$ cat src/rtl/mem_arb_pkg.sv
// Shared types and helpers for the memory-port arbiter: default sizing and
// the round-robin pick function.
package mem_arb_pkg;
  localparam int NUM_REQ_DEF   = 2;
  localparam int ADDR_W_DEF    = 64;
  localparam int DATA_W_DEF    = 64;
  localparam int MAX_OUTST_DEF = 4;
  localparam int ID_W  = (NUM_REQ_DEF > 1) ? $clog2(NUM_REQ_DEF) : 1;
  localparam int CNT_W = $clog2(MAX_OUTST_DEF) + 1;
  localparam int RR_MAX = 8;

  typedef struct packed {
    logic       found;
    logic [2:0] idx;
  } pick_t;

  // First set bit at or after ptr, wrapping modulo n; lowest offset wins.
  function automatic pick_t rr_pick(input logic [RR_MAX-1:0] req,
                                    input logic [2:0] ptr, input int n);
    pick_t p;
    int    j;
    p = '0;
    for (int i = RR_MAX-1; i >= 0; i--) begin
      j = (int'(ptr) + i) % n;
      if (i < n && req[j]) begin
        p.found = 1'b1;
        p.idx   = 3'(j);
      end
    end
    return p;
  endfunction
endpackage

$ cat src/rtl/mem_arb_id_fifo.sv
// In-order FIFO of requester IDs for outstanding memory transactions.
module mem_arb_id_fifo #(
  parameter int DEPTH = 4,
  parameter int WIDTH = 1
) (
  input  logic                   clk,
  input  logic                   rst,
  input  logic                   push,
  input  logic                   pop,
  input  logic [WIDTH-1:0]       data_in,
  output logic [WIDTH-1:0]       data_out,
  output logic                   full,
  output logic                   empty,
  output logic [$clog2(DEPTH):0] count
);
  localparam int PW = $clog2(DEPTH);

  logic [WIDTH-1:0] mem [DEPTH];
  logic [PW-1:0]    wp, rp;
  logic             do_push, do_pop;

  assign full     = (count == (PW+1)'(DEPTH));
  assign empty    = (count == '0);
  assign do_push  = push & ~full;
  assign do_pop   = pop & ~empty;
  assign data_out = mem[rp];

  always_ff @(posedge clk) begin
    if (do_push) mem[wp] <= data_in;
  end

  always_ff @(posedge clk or posedge rst) begin
    if (rst) begin
      wp    <= '0;
      rp    <= '0;
      count <= '0;
    end else begin
      if (do_push) wp <= wp + 1'b1;
      if (do_pop)  rp <= rp + 1'b1;
      case ({do_push, do_pop})
        2'b10:   count <= count + 1'b1;
        2'b01:   count <= count - 1'b1;
        default: count <= count;
      endcase
    end
  end
endmodule

$ cat src/rtl/mem_port_arbiter.sv
// Round-robin arbiter sharing one OBI-style memory port among NUM_REQ
// requesters, with in-order response routing through an ID FIFO.
module mem_port_arbiter
  import mem_arb_pkg::*;
#(
  parameter int NUM_REQ   = NUM_REQ_DEF,
  parameter int ADDR_W    = ADDR_W_DEF,
  parameter int DATA_W    = DATA_W_DEF,
  parameter int MAX_OUTST = MAX_OUTST_DEF,
  parameter int BE_W      = DATA_W/8
) (
  input  logic                        clk_i,
  input  logic                        rst_i,
  input  logic [NUM_REQ-1:0]          req_i,
  input  logic [NUM_REQ*ADDR_W-1:0]   addr_i,
  input  logic [NUM_REQ-1:0]          we_i,
  input  logic [NUM_REQ*BE_W-1:0]     be_i,
  input  logic [NUM_REQ*DATA_W-1:0]   wdata_i,
  output logic [NUM_REQ-1:0]          gnt_o,
  output logic [NUM_REQ-1:0]          rvalid_o,
  output logic [DATA_W-1:0]           rdata_o,
  output logic                        mst_req_o,
  output logic [ADDR_W-1:0]           mst_addr_o,
  output logic                        mst_we_o,
  output logic [BE_W-1:0]             mst_be_o,
  output logic [DATA_W-1:0]           mst_wdata_o,
  input  logic                        mst_gnt_i,
  input  logic                        mst_rvalid_i,
  input  logic [DATA_W-1:0]           mst_rdata_i,
  output logic [$clog2(MAX_OUTST):0]  outst_cnt_o,
  output logic                        proto_err_o
);
  localparam int SEL_W = (NUM_REQ > 1) ? $clog2(NUM_REQ) : 1;

  logic [SEL_W-1:0]  rr_ptr, locked_idx, sel, head;
  logic              lock, full, empty, hs, pop;
  logic [RR_MAX-1:0] req_pad;
  pick_t             pick;

  // A stalled request keeps its selection so the payload cannot change.
  always_comb begin
    req_pad = '0;
    req_pad[NUM_REQ-1:0] = req_i;
    pick = rr_pick(req_pad, 3'(rr_ptr), NUM_REQ);
    sel  = lock ? locked_idx : (pick.found ? SEL_W'(pick.idx) : '0);
  end

  assign mst_req_o   = (|req_i) & req_i[sel] & ~full;
  assign hs          = mst_req_o & mst_gnt_i;
  assign pop         = mst_rvalid_i & ~empty;
  assign mst_addr_o  = mst_req_o ? addr_i[int'(sel)*ADDR_W +: ADDR_W]  : '0;
  assign mst_we_o    = mst_req_o ? we_i[sel]                           : 1'b0;
  assign mst_be_o    = mst_req_o ? be_i[int'(sel)*BE_W +: BE_W]        : '0;
  assign mst_wdata_o = mst_req_o ? wdata_i[int'(sel)*DATA_W +: DATA_W] : '0;
  assign rdata_o     = pop ? mst_rdata_i : '0;

  always_comb begin
    gnt_o    = '0;
    rvalid_o = '0;
    if (hs)  gnt_o[sel]     = 1'b1;
    if (pop) rvalid_o[head] = 1'b1;
  end

  mem_arb_id_fifo #(.DEPTH(MAX_OUTST), .WIDTH(SEL_W)) u_id_fifo (
    .clk      (clk_i),
    .rst      (rst_i),
    .push     (hs),
    .pop      (pop),
    .data_in  (sel),
    .data_out (head),
    .full     (full),
    .empty    (empty),
    .count    (outst_cnt_o)
  );

  always_ff @(posedge clk_i or posedge rst_i) begin
    if (rst_i) begin
      rr_ptr      <= '0;
      lock        <= 1'b0;
      locked_idx  <= '0;
      proto_err_o <= 1'b0;
    end else begin
      if (hs) begin
        rr_ptr <= (int'(sel) == NUM_REQ-1) ? '0 : sel + 1'b1;
        lock   <= 1'b0;
      end else if (mst_req_o) begin
        lock       <= 1'b1;
        locked_idx <= sel;
      end
      if (mst_rvalid_i & empty) proto_err_o <= 1'b1;
    end
  end
endmodule

$ cat config.mk
export PLATFORM = ihp-sg13g2
export DESIGN_NAME = mem_port_arbiter
export DESIGN_NICKNAME = d
export VERILOG_FILES = /design/src/rtl/mem_arb_pkg.sv /design/src/rtl/mem_arb_id_fifo.sv /design/src/rtl/mem_port_arbiter.sv
export SDC_FILE = /design/constraint.sdc
export NUM_CORES = 1
export LEC_CHECK = 0
export BUFFER_PORTS_ARGS = -buffer_cell sg13g2_buf_2
export CAP_MARGIN = 10
export CELL_PAD_IN_SITES_DETAIL_PLACEMENT = 1
export CELL_PAD_IN_SITES_GLOBAL_PLACEMENT = 1
export CORE_MARGIN = 20
export CORE_UTILIZATION = 19
export CTS_BUF_LIST = sg13g2_buf_16
export DETAILED_ROUTE_END_ITERATION = 8
export GPL_TIMING_DRIVEN = 0
export MAX_ROUTING_LAYER = Metal4
export PLACE_DENSITY = 0.86
export SETUP_SLACK_MARGIN = 0.05
export SLEW_MARGIN = 0
export SYNTH_ARGS = -nofsm -noshare
export SYNTH_HDL_FRONTEND = slang
export SYNTH_SLANG_ARGS = --single-unit
$ cat constraint.sdc
create_clock -name clk_i -period 0.9 [get_ports clk_i]
set_input_delay 0.045 -clock clk_i [delete_from_list [all_inputs] [get_ports clk_i]]
set_output_delay 0.045 -clock clk_i [all_outputs]
set_load 0.01 [all_outputs]
# Yosys cells after proc, flatten, opt, wreduce, memory -nomap -nowiden
# Memory sizes are Yosys's and may differ from the RTL's.
# Index checks and enable logic that the tools add are counted.
[classes] n_addsub=6 magnitude_cmp=6 n_eq_ne=3 n_shift=3 muxes=30 bitwise_logic=11 n_reduce_logical=7
[op_table] operator="128-bit by 8-bit indexed part select with 64-bit output" count=2
[op_table] operator="64-bit 2-to-1 mux" count=3
[op_table] operator="1-bit 2-to-1 mux" count=18
[op_table] operator="16-bit by 5-bit indexed part select with 8-bit output" count=1
[op_table] operator="4-bit 2-to-1 mux" count=2
[op_table] operator="8-bit 2-to-1 mux" count=1
[op_table] operator="1-bit bitwise AND" count=7
[op_table] operator="3-bit case mux with 2 select lines" count=1
[op_table] operator="2-bit by 5-bit < comparator with 1-bit output (second input constant)" count=1
[op_table] operator="2-bit by 1-bit adder with 2-bit output (second input constant)" count=2
[op_table] operator="1-bit by 2-bit < comparator with 1-bit output (second input constant)" count=2
[op_table] operator="1-bit by 4-bit < comparator with 1-bit output (second input constant)" count=1
[op_table] operator="2-bit 2-to-1 mux" count=2
[op_table] operator="2-bit nonzero test" count=2
[op_table] operator="3-bit by 1-bit adder with 3-bit output (second input constant)" count=1
[op_table] operator="3-bit == test (second input constant)" count=1
[op_table] operator="3-bit zero test" count=1
[op_table] operator="1-bit inverter" count=3
[op_table] operator="3-bit by 1-bit subtractor with 3-bit output (second input constant)" count=1
[op_table] operator="1-bit adder (second input constant)" count=2
[op_table] operator="1-bit binary-select mux with 2-bit select" count=1
[op_table] operator="1-bit demux with 1-bit select" count=2
[op_table] operator="2-bit by 1-bit == test with 1-bit output (second input constant)" count=1
[op_table] operator="2-bit == test (second input constant)" count=1
[op_table] operator="5 further kinds" count=7
[word_totals] register_bits=11 mem_bits_rw=4 inputBits=344 out_inout_bits=210 word_cells=74 n_memories=1
[memory_table] memory="u_id_fifo.mem" words=4 word_bits=1 rd=1 rd_ports_with_merged_regs=0 write_ports=1 line_no="mem_arb_id_fifo.sv:18" text="logic [WIDTH-1:0] mem [DEPTH];"

# Depth between registers and ports, before layout
# Gate-level depths: netlist of the first run.
[depth] ltp_word=17 ltp_mapped=8 depth_no_buf=5

# Hierarchy
# From an unflattened synthesis of the first run, not the netlist that was laid out.
[unflattened] hier_cells=620 hier_area_um2=6628.0
[by_module_without_submodules] module="mem_port_arbiter" instances=1 cells_per_inst=562 area_each_um2=5524.8 seq_area_each_um2=196.0
[by_module_without_submodules] module="mem_arb_id_fifo" instances=1 cells_per_inst=58 area_each_um2=1103.2 seq_area_each_um2=538.9

# Worst setup path after synthesis of the first run
# No wires, ideal clock.
[synth_timing] path_kind="flip-flop to flip-flop" startpoint="reg u_id_fifo.count[1]" endpoint="mem u_id_fifo.mem[0]" setup_ns=0.122 arrival_ns=0.835 required_time_ns=0.778 slack_ns=-0.057 stages_incl_launch_ff=6 n_path_buf=0 period_less_slack_ns=0.957 cell_sequence="dfrbpq_1 > nor2_1 > a21oi_2 > nand2_2 > nor3_2 > mux2_1"
[synth_via] elab_chain_len=7
[synth_rtl] item="from (decl)" line_no="mem_arb_id_fifo.sv:14" text="output logic [$clog2(DEPTH):0] count"
[synth_rtl] item="from (signal assigned)" line_no="mem_arb_id_fifo.sv:41" text="2'b10: count <= count + 1'b1;"
[synth_rtl] item="from (signal assigned)" line_no="mem_arb_id_fifo.sv:42" text="2'b01: count <= count - 1'b1;"
[synth_rtl] item="from (signal assigned)" line_no="mem_arb_id_fifo.sv:43" text="default: count <= count;"
[synth_rtl] item="3-bit == test (*)" line_no="mem_arb_id_fifo.sv:22" text="assign full = (count == (PW+1)'(DEPTH));"
[synth_rtl] item="1-bit inverter (*)" line_no="mem_arb_id_fifo.sv:24, mem_port_arbiter.sv:48"
[synth_rtl] item="1-bit bitwise AND" line_no="mem_port_arbiter.sv:48" text="assign mst_req_o = (|req_i) & req_i[sel] & ~full;"
[synth_rtl] item="1-bit bitwise AND" line_no="mem_port_arbiter.sv:49" text="assign hs = mst_req_o & mst_gnt_i;"
[synth_rtl] item="1-bit bitwise AND (*)" line_no="mem_arb_id_fifo.sv:24" text="assign do_push = push & ~full;"
[synth_rtl] item="1-bit 2-to-1 mux (*)" line_no="mem_arb_id_fifo.sv:29" text="if (do_push) mem[wp] <= data_in;"
[synth_rtl] item="1-bit 2-to-1 mux (implied by the code) (*)" line_no="mem_arb_id_fifo.sv:29"
[synth_rtl] item="to (decl)" line_no="mem_arb_id_fifo.sv:18"
# Every way passes the cells marked *; elsewhere a longest branch is shown, timed or not.

# Worst setup path in the final report of the first run
[layout_timing] startpoint="reg rr_ptr" endpoint="out mst_wdata_o[24]"
[layout_via] elab_chain_len=14 elab_cells_between_ends=17 cone_classes="add/sub: 1; shift: 1; mux: 12; bitwise: 3"
[layout_rtl] item="from (decl)" line_no="mem_port_arbiter.sv:35" text="logic [SEL_W-1:0] rr_ptr, locked_idx, sel, head;"
[layout_rtl] item="from (signal assigned)" line_no="mem_port_arbiter.sv:84" text="rr_ptr <= (int'(sel) == NUM_REQ-1) ? '0 : sel + 1'b1;"
[layout_rtl] item="1-bit adder" line_no="mem_arb_pkg.sv:24" text="j = (int'(ptr) + i) % n;"
[layout_rtl] item="1-bit bitwise AND (no source line)"
[layout_rtl] item="1-bit binary-select mux with 2-bit select" line_no="mem_arb_pkg.sv:25" text="if (i < n && req[j]) begin"
[layout_rtl] item="1-bit 2-to-1 mux (implied by the code) (2 in a row)" line_no="mem_arb_pkg.sv:25"
[layout_rtl] item="4-bit 2-to-1 mux" line_no="mem_arb_pkg.sv:25"
[layout_rtl] item="4-bit 2-to-1 mux (*)" line_no="mem_arb_pkg.sv:25"
[layout_rtl] item="1-bit 2-to-1 mux (*) (2 in a row)" line_no="mem_port_arbiter.sv:45" text="sel = lock ? locked_idx : (pick.found ? SEL_W'(pick.idx) : '0);"
[layout_rtl] item="parallel branches: the longest is 4 deep, another holds 128-bit by 8-bit indexed part select with 64-bit output"
[layout_rtl] item="64-bit 2-to-1 mux (*)" line_no="mem_port_arbiter.sv:54" text="assign mst_wdata_o = mst_req_o ? wdata_i[int'(sel)*DATA_W +: DATA_W] : '0;"
[layout_rtl] item="to (decl)" line_no="mem_port_arbiter.sv:26" text="output logic [DATA_W-1:0] mst_wdata_o,"
# Mark *: on every way between the ends. The select of a mux whose other input is x is not followed.

==> results of run 1 <==
-- worst max-delay path, cell delays in order (launching register included) --
cell and delay [ns]:
dfrbpq_1 0.18, o21ai_1 0.15, mux2_1 0.15, buf_8 0.09, buf_16 0.07, buf_16 0.09, buf_16 0.08, buf_16 0.07
nand2_1 0.08, a21oi_2 0.08, buf_2 0.10
-- layer usage --
| layer | wire (um) | track usage | part of all wire |
|---|---|---|---|
| Metal5 | 0 | - | 0 |
| Metal4 | 1600 | 0.00165 | 0.032 |
| Metal3 | 20500 | 0.172 | 0.41 |
| Metal2 | 27400 | 0.275 | 0.55 |
-- cell families after synthesis --
| family | Yosys count |
|---|---|
| compound gates | 151 |
| xor+xnor | 4 |
| buf+inv | 68 |
| flops | 15 |
| mux | 5 |
| other cells | 1 |
| simple gates | 371 |
-- cells in the mapped netlist --
cell type,instances
nand2_2,1
and2_1,66
nand2_1,283
nand2b_1,2
a21oi_1,138
xnor2_1,3
nor2b_1,2
mux2_1,4
buf_2,9
xor2_1,1
buf_8,33
a22oi_1,2
nor3_1,1
buf_16,3
inv_1,9
nor3_2,2
mux4_1,1
o21ai_1,6
buf_4,13
tiehi,1
a221oi_1,1
dfrbpq_1,15
nand3_1,2
nor2_1,7
or2_1,2
nand4_1,2
a21oi_2,1
buf_1,1
a21o_1,3
and3_1,1
-- cells in the final DEF (no fill, tap or decap), types with 3 or more instances in the layout --
cell / count
a21o_1: 3
a21oi_2: 139
and2_1: 66
buf_1: 28
buf_16: 98
buf_2: 559
buf_4: 6
buf_8: 49
dfrbpq_1: 11
dfrbpq_2: 4
inv_1: 10
mux2_1: 4
nand2_1: 72
nand2_2: 212
nor2_1: 3
nor2_2: 4
nor3_2: 3
o21ai_1: 6
tiehi: 4
xnor2_1: 3
-- cell type report --
class                   count  share of cell area
multi-input cells         531               0.336
plain buffers              54               0.110
flip-flops and latches     15              0.0417
tie cells                   4             0.00163
clock buffers               5              0.0128
clock inverters             3            0.000918
repair buffers            681               0.493
inverters                   9             0.00357
-- worst min path at each step --
| stage | end | slack [ns] |
|---|---|---|
| after global routing | proto_err_o$_DFFE_PP0P_ | 0.13 |
| after CTS | proto_err_o$_DFFE_PP0P_ | 0.12 |
| after detailed placement | proto_err_o$_DFFE_PP0P_ | 0.27 |
| final | proto_err_o$_DFFE_PP0P_ | 0.14 |
| after global placement | proto_err_o$_DFFE_PP0P_ | 0.26 |
| after floorplan | rdata_o[0] | 0.16 |
-- state kept, by name, indices dropped and copies added, names as in the netlist --
name and flops:
u_id_fifo.wp 2, u_id_fifo.mem 4, proto_err_o 1, locked_idx 1, u_id_fifo.rp 2, lock 1, u_id_fifo.count 3, rr_ptr 1
-- power breakdown --
| group | internal (W) | switching (W) |
|---|---|---|
| Clock | 0.000818 | 0.000292 |
| Combinational | 0.0126 | 0.00865 |
| Sequential | 0.00130 | 0.000186 |
-- per-stage QoR --
stage | std cells | total power (W) | setup WS (ns) | hold WS, ns | instance area [sq um]
after floorplan | 618 | 0.00873 | -0.000166 | 0.161 | 7280
after CTS | 1262 | 0.0194 | -0.438 | 0.115 | 15200
final | 1302 | 0.0238 | -0.423 | 0.140 | 17800
after detailed placement | 1224 | 0.0138 | -1.16 | 0.266 | 12700
after global placement | 1171 | 0.0129 | -0.201 | 0.255 | 12300
after global routing | 1302 | 0.0249 | -0.533 | 0.131 | 17800
-- what timing repair did --
action	CTS	global route
resized for setup	274	288
endpoints found under the setup margin	220	220
pin swaps	20	151
setup buffers	32	47
==> metrics.yaml, run 1 <==
clocking:
  root_buffer: "buf_16"
  htreeDepth: 2
  clkTransAtPathRegs_ns: 0.02
  hold_buffers: 0
  cts_buffers: 5
  cts.path.max_buffers: 2
  clkSinkCount: 15
  cts_tree: "done"
  clkLatencyLatePin_ns: 0.14
timing:
  timing.final.ws_setup_ns: -0.423
  drv_fanout: 0
  clock.fmax_ghz: 0.756
  min_period_over_period: 1.47
  max-slew-margin-rel: 0.901
  setup-tns-final_ns: -69.13
  worst_pin_slew_ns: 0.249
  finalCriticalPeriod_ns: 1.32
  fin_worst_skew_ns: 0.00238
  setup-violations-final: 220
  drv_slew: 0
  rsz0062_at_grt: "yes"
  hold_viol: 0
floorplan:
  nWellTaps: 0
  dieWidth_um: 224
  die-area_sq_mm: 0.0500
  rows: 47
  ios: 554
  die_h_um: 224
  start_util: 0.197
  core-area_sq_mm: 0.0326
yosys:
  synth_compound_area_frac: 0.218
  synth_xor_xnor_area_share: 0.00906
  ys_types: 30
  yosys.area_share.simple: 0.447
  synthTopCellsByArea: "nand2_1 (32%), a21oi_1 (20%), buf_8 (12%), dfrbpq_1 (11%), and2_1 (9.3%)"
  synth_top_cell_area_share: 0.320
  synth_area_sq_mm: 0.00641
  ys_ff_latch: 15
  syn_inst: 615
  synth.avg_cell_area_sq_um: 10.4
  synth_mux_area_frac: 0.0173
  synth.largest_area_cell: "nand2_1"
  synth_comb_area_leader: "simple AND/OR/NAND/NOR gates"
  ys_seq_area_frac: 0.115
  yosys_warnings: 1
critical_path:
  startpoint: "rr_ptr$_DFFE_PP0P_"
  crit_path_end: "mst_wdata_o[24]"
  end_kind: "output pin"
  rrSetupSlack_ns: -0.25
  rr_startpoint: "rr_ptr$_DFFE_PP0P_"
  required_ns: 0.85
  crit_path_start_kind: "flop"
  r2r-end: "locked_idx$_DFFE_PP0P_"
  worst_r2r_path_depth: 9
  crit_fanout: 8
  critPathArrivalTime_ns: 1.28
  critPathKind: "reg2out"
place:
  gp_congestion: 0.832
  port_buffers: 553
  hpwlAfterDp_um: 37000
route:
  wl_per_cell_um: 38.1
  drc: 0
  wirelength_um: 49500
  vias_per_cell: 5.38
  vias: 7001
  ant_nets: 0
  drt_iter0_markers: 392
  dr.pass1.iters: 5
final_layout:
  nNetsFinal: 1645
  n_antenna_cell: 0
  fillers: 2265
  multi_input_area_sq_mm: 0.00597
  drive_gt1_frac: 0.827
  final_util: 0.546
  area_delta_synth_final_pct: 177
  register_area_sq_um: 742
power_and_ir_drop:
  vdd_drop_max_uv: 33300
  leakagePower_nw: 1030
  power.density_mw_per_mm2: 1340
global_route:
  first_global_vias: 6905
  antenna_found_initial: 0
  gr-usage-all-layers: 0.152
  grt.overflow.total: 0
  grt_max_degree: 9
  grt_first_pass_wirelength_um: 60500
hold_path:
  holdCritStartpoint: "mst_rvalid_i"
  min_path_type: "in2reg"
  min_delay_path_depth: 2
outcome:
  violations: "negative setup slack"
  status: "complete, but fails checks"
flow_run:
  drv_cap: 0
No activity file was read; power rests on OpenSTA's default activity.
==> inputs of run 2 (changes only) <==
- BUFFER_PORTS_ARGS: -buffer_cell sg13g2_buf_2 -> -buffer_cell sg13g2_buf_4
- CORE_UTILIZATION: 19 -> 23
- PLACE_DENSITY: 0.86 -> 0.95
- clock period: 0.9 -> 1.7 ns (I/O delays scaled with it)
==> metrics.yaml, run 2 (same netlist as run 1, synthesis figures left out) <==
outcome:
  status: "completed"
final_layout:
  area_delta_synth_final_pct: 137
  top_register: "u_id_fifo.mem"
  nNetsFinal: 1576  # -4.2%
  drive_gt1_frac: 0.528  # -0.299
  reg.largest.list: "u_id_fifo.mem: 4 flops, u_id_fifo.count: 3 flops"
  n_antenna_cell: 0  # unchanged
  largest_register_ff_count: 4  # unchanged
  fillers: 2040  # -9.9%
  final_util: 0.560  # +0.0145
  layout_commonest_cell: "buf_4"
  final_cell_mix: "buf_4 (572), nand2_1 (283), a21oi_1 (138)"
timing:
  hold_viol: 0  # unchanged
  setup-tns-final_ns: 0  # +69.13 ns
  rsz0062_at_grt: "yes"
  worst_pin_slew_ns: 0.227  # -0.0220 ns
  finalCriticalPeriod_ns: 1.58
  max-slew-margin-rel: 0.909  # +0.00878
  fin_worst_skew_ns: 0.000781  # -0.00160 ns
  clock.fmax_ghz: 0.635
  min_period_over_period: 0.927
  setup-violations-final: 0  # -100%
  drv_slew: 0  # unchanged
  drv_fanout: 0  # unchanged
route:
  drt_iter0_markers: 304  # -22%
  dr_wl_metal4_um: 1130  # -30%
  wl_per_cell_um: 35.1  # -7.9%
  metal2Wirelength_um: 22000  # -20%
  wl_metal3_um: 20000  # -2.4%
  vias_per_cell: 5.03  # -6.5%
  dr.pass1.iters: 4  # -1
  wirelength_um: 43100  # -13%
  vias: 6189  # -12%
  drc: 0  # unchanged
  ant_nets: 0  # unchanged
power_and_ir_drop:
  leakagePower_nw: 784  # -24%
  power.density_mw_per_mm2: 546  # -59%
  vdd_drop_max_uv: 13100  # -61%
  total_power_w: 0.00828  # -65%
critical_path:
  required_ns: 1.62  # +0.77 ns
  rrSetupSlack_ns: 0.52  # +0.77 ns
  crit_fanout: 8  # unchanged
  rr_startpoint: "rr_ptr$_DFFE_PP0P_"
  startpoint: "locked_idx$_DFFE_PP0P_"
  r2r-end: "locked_idx$_DFFE_PP0P_"
  worst_r2r_path_depth: 8  # -1
  crit_path_start_kind: "flop"
  critPathArrivalTime_ns: 1.49  # +0.21 ns
  end_kind: "output pin"
  critPathKind: "reg2out"
  crit_path_end: "mst_addr_o[57]"
clocking:
  hold_buffers: 0  # unchanged
  cts_tree: "done"
  clkLatencyLatePin_ns: 0.13  # about the same
  cts.path.max_buffers: 2  # unchanged
  root_buffer: "buf_16"
  clkSinkCount: 15  # unchanged
  clkTransAtPathRegs_ns: 0.02  # about the same
  htreeDepth: 2  # unchanged
  cts_buffers: 5  # unchanged
global_route:
  grt_first_pass_wirelength_um: 58400  # -3.5%
  first_global_vias: 6558  # -5.0%
  grt_max_degree: 9  # unchanged
  gr-usage-all-layers: 0.178  # +0.0261
  antenna_found_initial: 0  # unchanged
  grt.overflow.total: 0  # unchanged
floorplan:
  core-area_sq_mm: 0.0271  # -17%
  rows: 43  # -8.5%
  die-area_sq_mm: 0.0428  # -14%
  start_util: 0.237  # +0.0400
  die_h_um: 207  # -7.5%
  nWellTaps: 0  # unchanged
  ios: 554  # unchanged
  dieWidth_um: 207  # -7.5%
place:
  hpwlAfterDp_um: 39300  # +6.3%
  gp_congestion: 0.846  # +1.8%
  port_buffers: 553  # unchanged
hold_path:
  min_path_type: "in2reg"
flow_run:
  drv_cap: 0  # unchanged
run 2: power breakdown:
part	total (W)	switching (W)	internal [W]
Combinational	0.00694	0.00322	0.00371
Sequential	0.000766	0.0000848	0.000682
Clock	0.000573	0.000143	0.000429
run 2: repair_timing:
item                       4_1_cts  5_1_grt
setup buffers                    0        1
setup endpoints to repair       84       87
resized for setup               14       21
run 2: how the worst min path moves through the flow:
stage                            startpoint                      end  slack, ns  depth (start not counted)
floorplan                      mst_rvalid_i  proto_err_o$_DFFE_PP0P_       0.21                          1
global placement    proto_err_o$_DFFE_PP0P_  proto_err_o$_DFFE_PP0P_       0.28                          1
detailed placement  proto_err_o$_DFFE_PP0P_  proto_err_o$_DFFE_PP0P_       0.28                          1
CTS                            mst_rvalid_i  proto_err_o$_DFFE_PP0P_       0.15                          2
global route                   mst_rvalid_i  proto_err_o$_DFFE_PP0P_       0.15                          2
finish                         mst_rvalid_i  proto_err_o$_DFFE_PP0P_       0.16                          2
run 2: stage by stage:
| step | worst slack (ns) | hold WS [ns] | area, sq um | cells |
|---|---|---|---|---|
| 6_report | 0.125 | 0.156 | 15200 | 1231 |
| 5_1_grt | 0.0449 | 0.149 | 15200 | 1231 |
| 4_1_cts | 0.0566 | 0.149 | 15100 | 1230 |
| 3_5_place_dp | -0.0514 | 0.279 | 14800 | 1224 |
| 3_3_place_gp | 0.535 | 0.275 | 14500 | 1171 |
| 2_1_floorplan | 0.743 | 0.209 | 6430 | 618 |
run 2: per-layer routing:
layer / GRT usage / share of wire
Metal2: 0.314 / 0.51
Metal3: 0.210 / 0.46
Metal5: - / 0
Metal4: 0 / 0.026
run 2: layout make-up:
type,instances,area (sq um),share of cell area
Clock buffer,5,227,0.0150
Timing Repair Buffer,607,8510,0.561
Sequential cell,15,735,0.0484
Clock inverter,1,5.44,0.000359
Multi-Input combinational cell,531,4430,0.292
Buffer,59,1190,0.0786
Tie cell,4,29.0,0.00191
Inverter,9,49.0,0.00323
run 2: critical path, cell delays in order, from the launching register on:
cell and delay (ns):
dfrbpq_1 0.22, nand2b_1 0.10, nand3_1 0.12, buf_8 0.12, nand3_1 0.04, buf_4 0.12, buf_16 0.08, buf_4 0.14
buf_8 0.10, buf_2 0.12, a21oi_1 0.09, buf_4 0.11
==> inputs of run 3 (changes only) <==
- MAX_ROUTING_LAYER: Metal4 -> unset
==> metrics.yaml, run 3 (same netlist as run 1, synthesis figures left out) <==
outcome:
  status: "completed"
critical_path:
  crit_chain: "nand2b_1, nand3_1, buf_8, nand3_1, buf_4, buf_16, buf_4, buf_8, buf_2, a21oi_1, buf_4"
  rr_startpoint: "rr_ptr$_DFFE_PP0P_"
  crit_path_max_incr_delay_ns: 0.23  # about the same
  end_kind: "output pin"
  critPathArrivalTime_ns: 1.50  # about the same
  worst_r2r_path_depth: 8  # unchanged
  crit_buf_inv: 7  # unchanged
  crit_fanout: 8  # unchanged
  r2r-end: "locked_idx$_DFFE_PP0P_"
  cp.depth: 11  # unchanged
  startpoint: "locked_idx$_DFFE_PP0P_"
  rrSetupSlack_ns: 0.52  # about the same
  critical_path.top_delay_family: "buffers and inverters"
  critPathKind: "reg2out"
  crit_path_start_kind: "flop"
  required_ns: 1.62  # about the same
  cp_common_cell: "buf_4"
  crit_slowest_cell: "dfrbpq_1"
route:
  ant_nets: 0  # unchanged
  dr_wl_metal4_um: 754  # -33%
  dr.pass1.iters: 4  # unchanged
  wl_per_cell_um: 35.0  # -0.18%
  vias: 6150  # -0.63%
  vias_per_cell: 5.00  # -0.63%
  metal2Wirelength_um: 22300  # +1.3%
  wl_metal3_um: 19900  # -0.25%
  top_layer: "Metal5"
  drt_iter0_markers: 291  # -4.3%
  drc: 0  # unchanged
  wirelength_um: 43100  # -0.18%
power_and_ir_drop:
  leakagePower_nw: 784  # about the same
  p_switching_w: 0.00345  # about the same
  seqPwrFrac: 0.093  # about the same
  vdd_drop_max_uv: 13000  # -0.40%
  power_switching_share: 0.417  # about the same
  power_frac_comb: 0.838  # about the same
  power.density_mw_per_mm2: 546  # about the same
  intPower_w: 0.00482  # about the same
  p_clk_frac: 0.069  # about the same
clocking:
  cts.path.max_buffers: 2  # unchanged
  clkLatencyLatePin_ns: 0.13  # about the same
  cts_buffers: 5  # unchanged
  htreeDepth: 2  # unchanged
  clkSinkCount: 15  # unchanged
  root_buffer: "buf_16"
  cts_tree: "done"
  clkTransAtPathRegs_ns: 0.02  # about the same
timing:
  timing.final.ws_setup_ns: 0.118  # -0.00745 ns
  drv_fanout: 0  # unchanged
  setup-tns-final_ns: 0  # unchanged
  fin_worst_skew_ns: 0.00140  # +0.000614 ns
  rsz0062_at_grt: "yes"
  worst_pin_slew_ns: 0.233  # +0.00604 ns
  finalCriticalPeriod_ns: 1.58  # +0.00745 ns
  clock.fmax_ghz: 0.632  # -0.47%
  min_period_over_period: 0.931  # +0.00438
  setup-violations-final: 0  # unchanged
  max-slew-margin-rel: 0.907  # -0.00241
  hold_viol: 0  # unchanged
  drv_slew: 0  # unchanged
  hold_ws_ns: 0.156  # +0.000564 ns
final_layout:
  top_register: "u_id_fifo.mem"
  n_antenna_cell: 0  # unchanged
  drive_gt1_frac: 0.528  # unchanged
  largest_register_ff_count: 4  # unchanged
  reg.largest.list: "u_id_fifo.mem: 4 flops, u_id_fifo.count: 3 flops"
  final_area_sq_mm: 0.0152  # about the same
  fillers: 2040  # unchanged
  final_cell_mix: "buf_4 (571), nand2_1 (283), a21oi_1 (138)"
  layout_commonest_cell: "buf_4"
  final_cell_count_no_fill: 1231  # unchanged
  area_delta_synth_final_pct: 137  # about the same
  nNetsFinal: 1576  # unchanged
global_route:
  grt_first_pass_wirelength_um: 58200  # -0.28%
  grt_max_degree: 9  # unchanged
  antenna_found_initial: 0  # unchanged
  grt.overflow.total: 0  # unchanged
  first_global_vias: 6505  # -0.81%
  gr-usage-all-layers: 0.128  # -0.0496
place:
  dp_slack_ns: -0.0514  # unchanged
  dp.cells: 1224  # unchanged
  hpwlAfterDp_um: 39300  # unchanged
  port_buffers: 553  # unchanged
  placed_cell_area_sq_mm: 0.0148  # unchanged
  gp_congestion: 0.668  # -21%
floorplan:
  start_util: 0.237  # unchanged
  die-area_sq_mm: 0.0428  # unchanged
  die_h_um: 207  # unchanged
  core-area_sq_mm: 0.0271  # unchanged
  nWellTaps: 0  # unchanged
  ios: 554  # unchanged
  rows: 43  # unchanged
  dieWidth_um: 207  # unchanged
hold_path:
  min_path_type: "in2reg"
  worst_hold_path.endpoint: "proto_err_o$_DFFE_PP0P_"
  holdCritStartpoint: "mst_rvalid_i"
  min_delay_path_depth: 2  # unchanged
flow_run:
  drv_cap: 0  # unchanged
[run 3: cell count changes in the layout (fill, tap and decap cells not counted)]
cell / before / now
buf_2: 33 / 34
buf_4: 572 / 571
[run 3: per-layer routing]
| metal | GRT usage | vias up |
|---|---|---|
| Metal2 | 0.314 | 2842 |
| Metal1 | - | 3202 |
| Metal3 | 0.210 | 104 |
| Metal4 | 0 | 2 |
| Metal5 | 0 | - |
[run 3: repair_timing]
item,CTS,global route
setup buffers,0,1
endpoints found under the setup margin,84,86
gates resized for setup,14,20
hold buffers,0,0
[run 3: worst max path at each step]
stage / to / slack (ns)
after floorplan: u_id_fifo.mem[0]$_DFFE_PP_ / 0.74
after global placement: mst_addr_o[50] / 0.53
after detailed placement: mst_wdata_o[22] / -0.05
after CTS: mst_wdata_o[33] / 0.06
after global routing: mst_wdata_o[33] / 0.04
final: mst_addr_o[57] / 0.12
[run 3: power by group through the flow]
stage | Clock (W) | Combinational [W] | Sequential, W
after floorplan | 0 | 0.00326 | 0.000744
after global placement | 0 | 0.00639 | 0.000759
after detailed placement | 0 | 0.00685 | 0.000762
after CTS | 0.000578 | 0.00691 | 0.000765
after global routing | 0.000588 | 0.00741 | 0.000779
final | 0.000572 | 0.00694 | 0.000767
[run 3: area by class of cell]
class	count	area, sq um	share of cell area
flip-flops and latches	15	735	0.0485
clock inverters	1	5.44	0.000359
inverters	9	49.0	0.00323
tie cells	4	29.0	0.00191
clock buffers	5	227	0.0150
multi-input cells	531	4430	0.292
plain buffers	59	1190	0.0786
repair buffers	607	8500	0.561
[run 3: worst reg2reg max path, stage by stage, from the launching register on]
cell and delay (ns):
dfrbpq_1 0.18, o21ai_1 0.08, o21ai_1 0.11, buf_4 0.13
buf_16 0.07, buf_4 0.14, buf_8 0.10, buf_2 0.13
mux2_1 0.11
[run 3: stage by stage]
step	total power [W]	utilization
3_5_place_dp	0.00761	0.548
5_1_grt	0.00878	0.560
4_1_cts	0.00825	0.558
3_3_place_gp	0.00715	0.534
2_1_floorplan	0.00401	-
6_report	0.00828	0.560
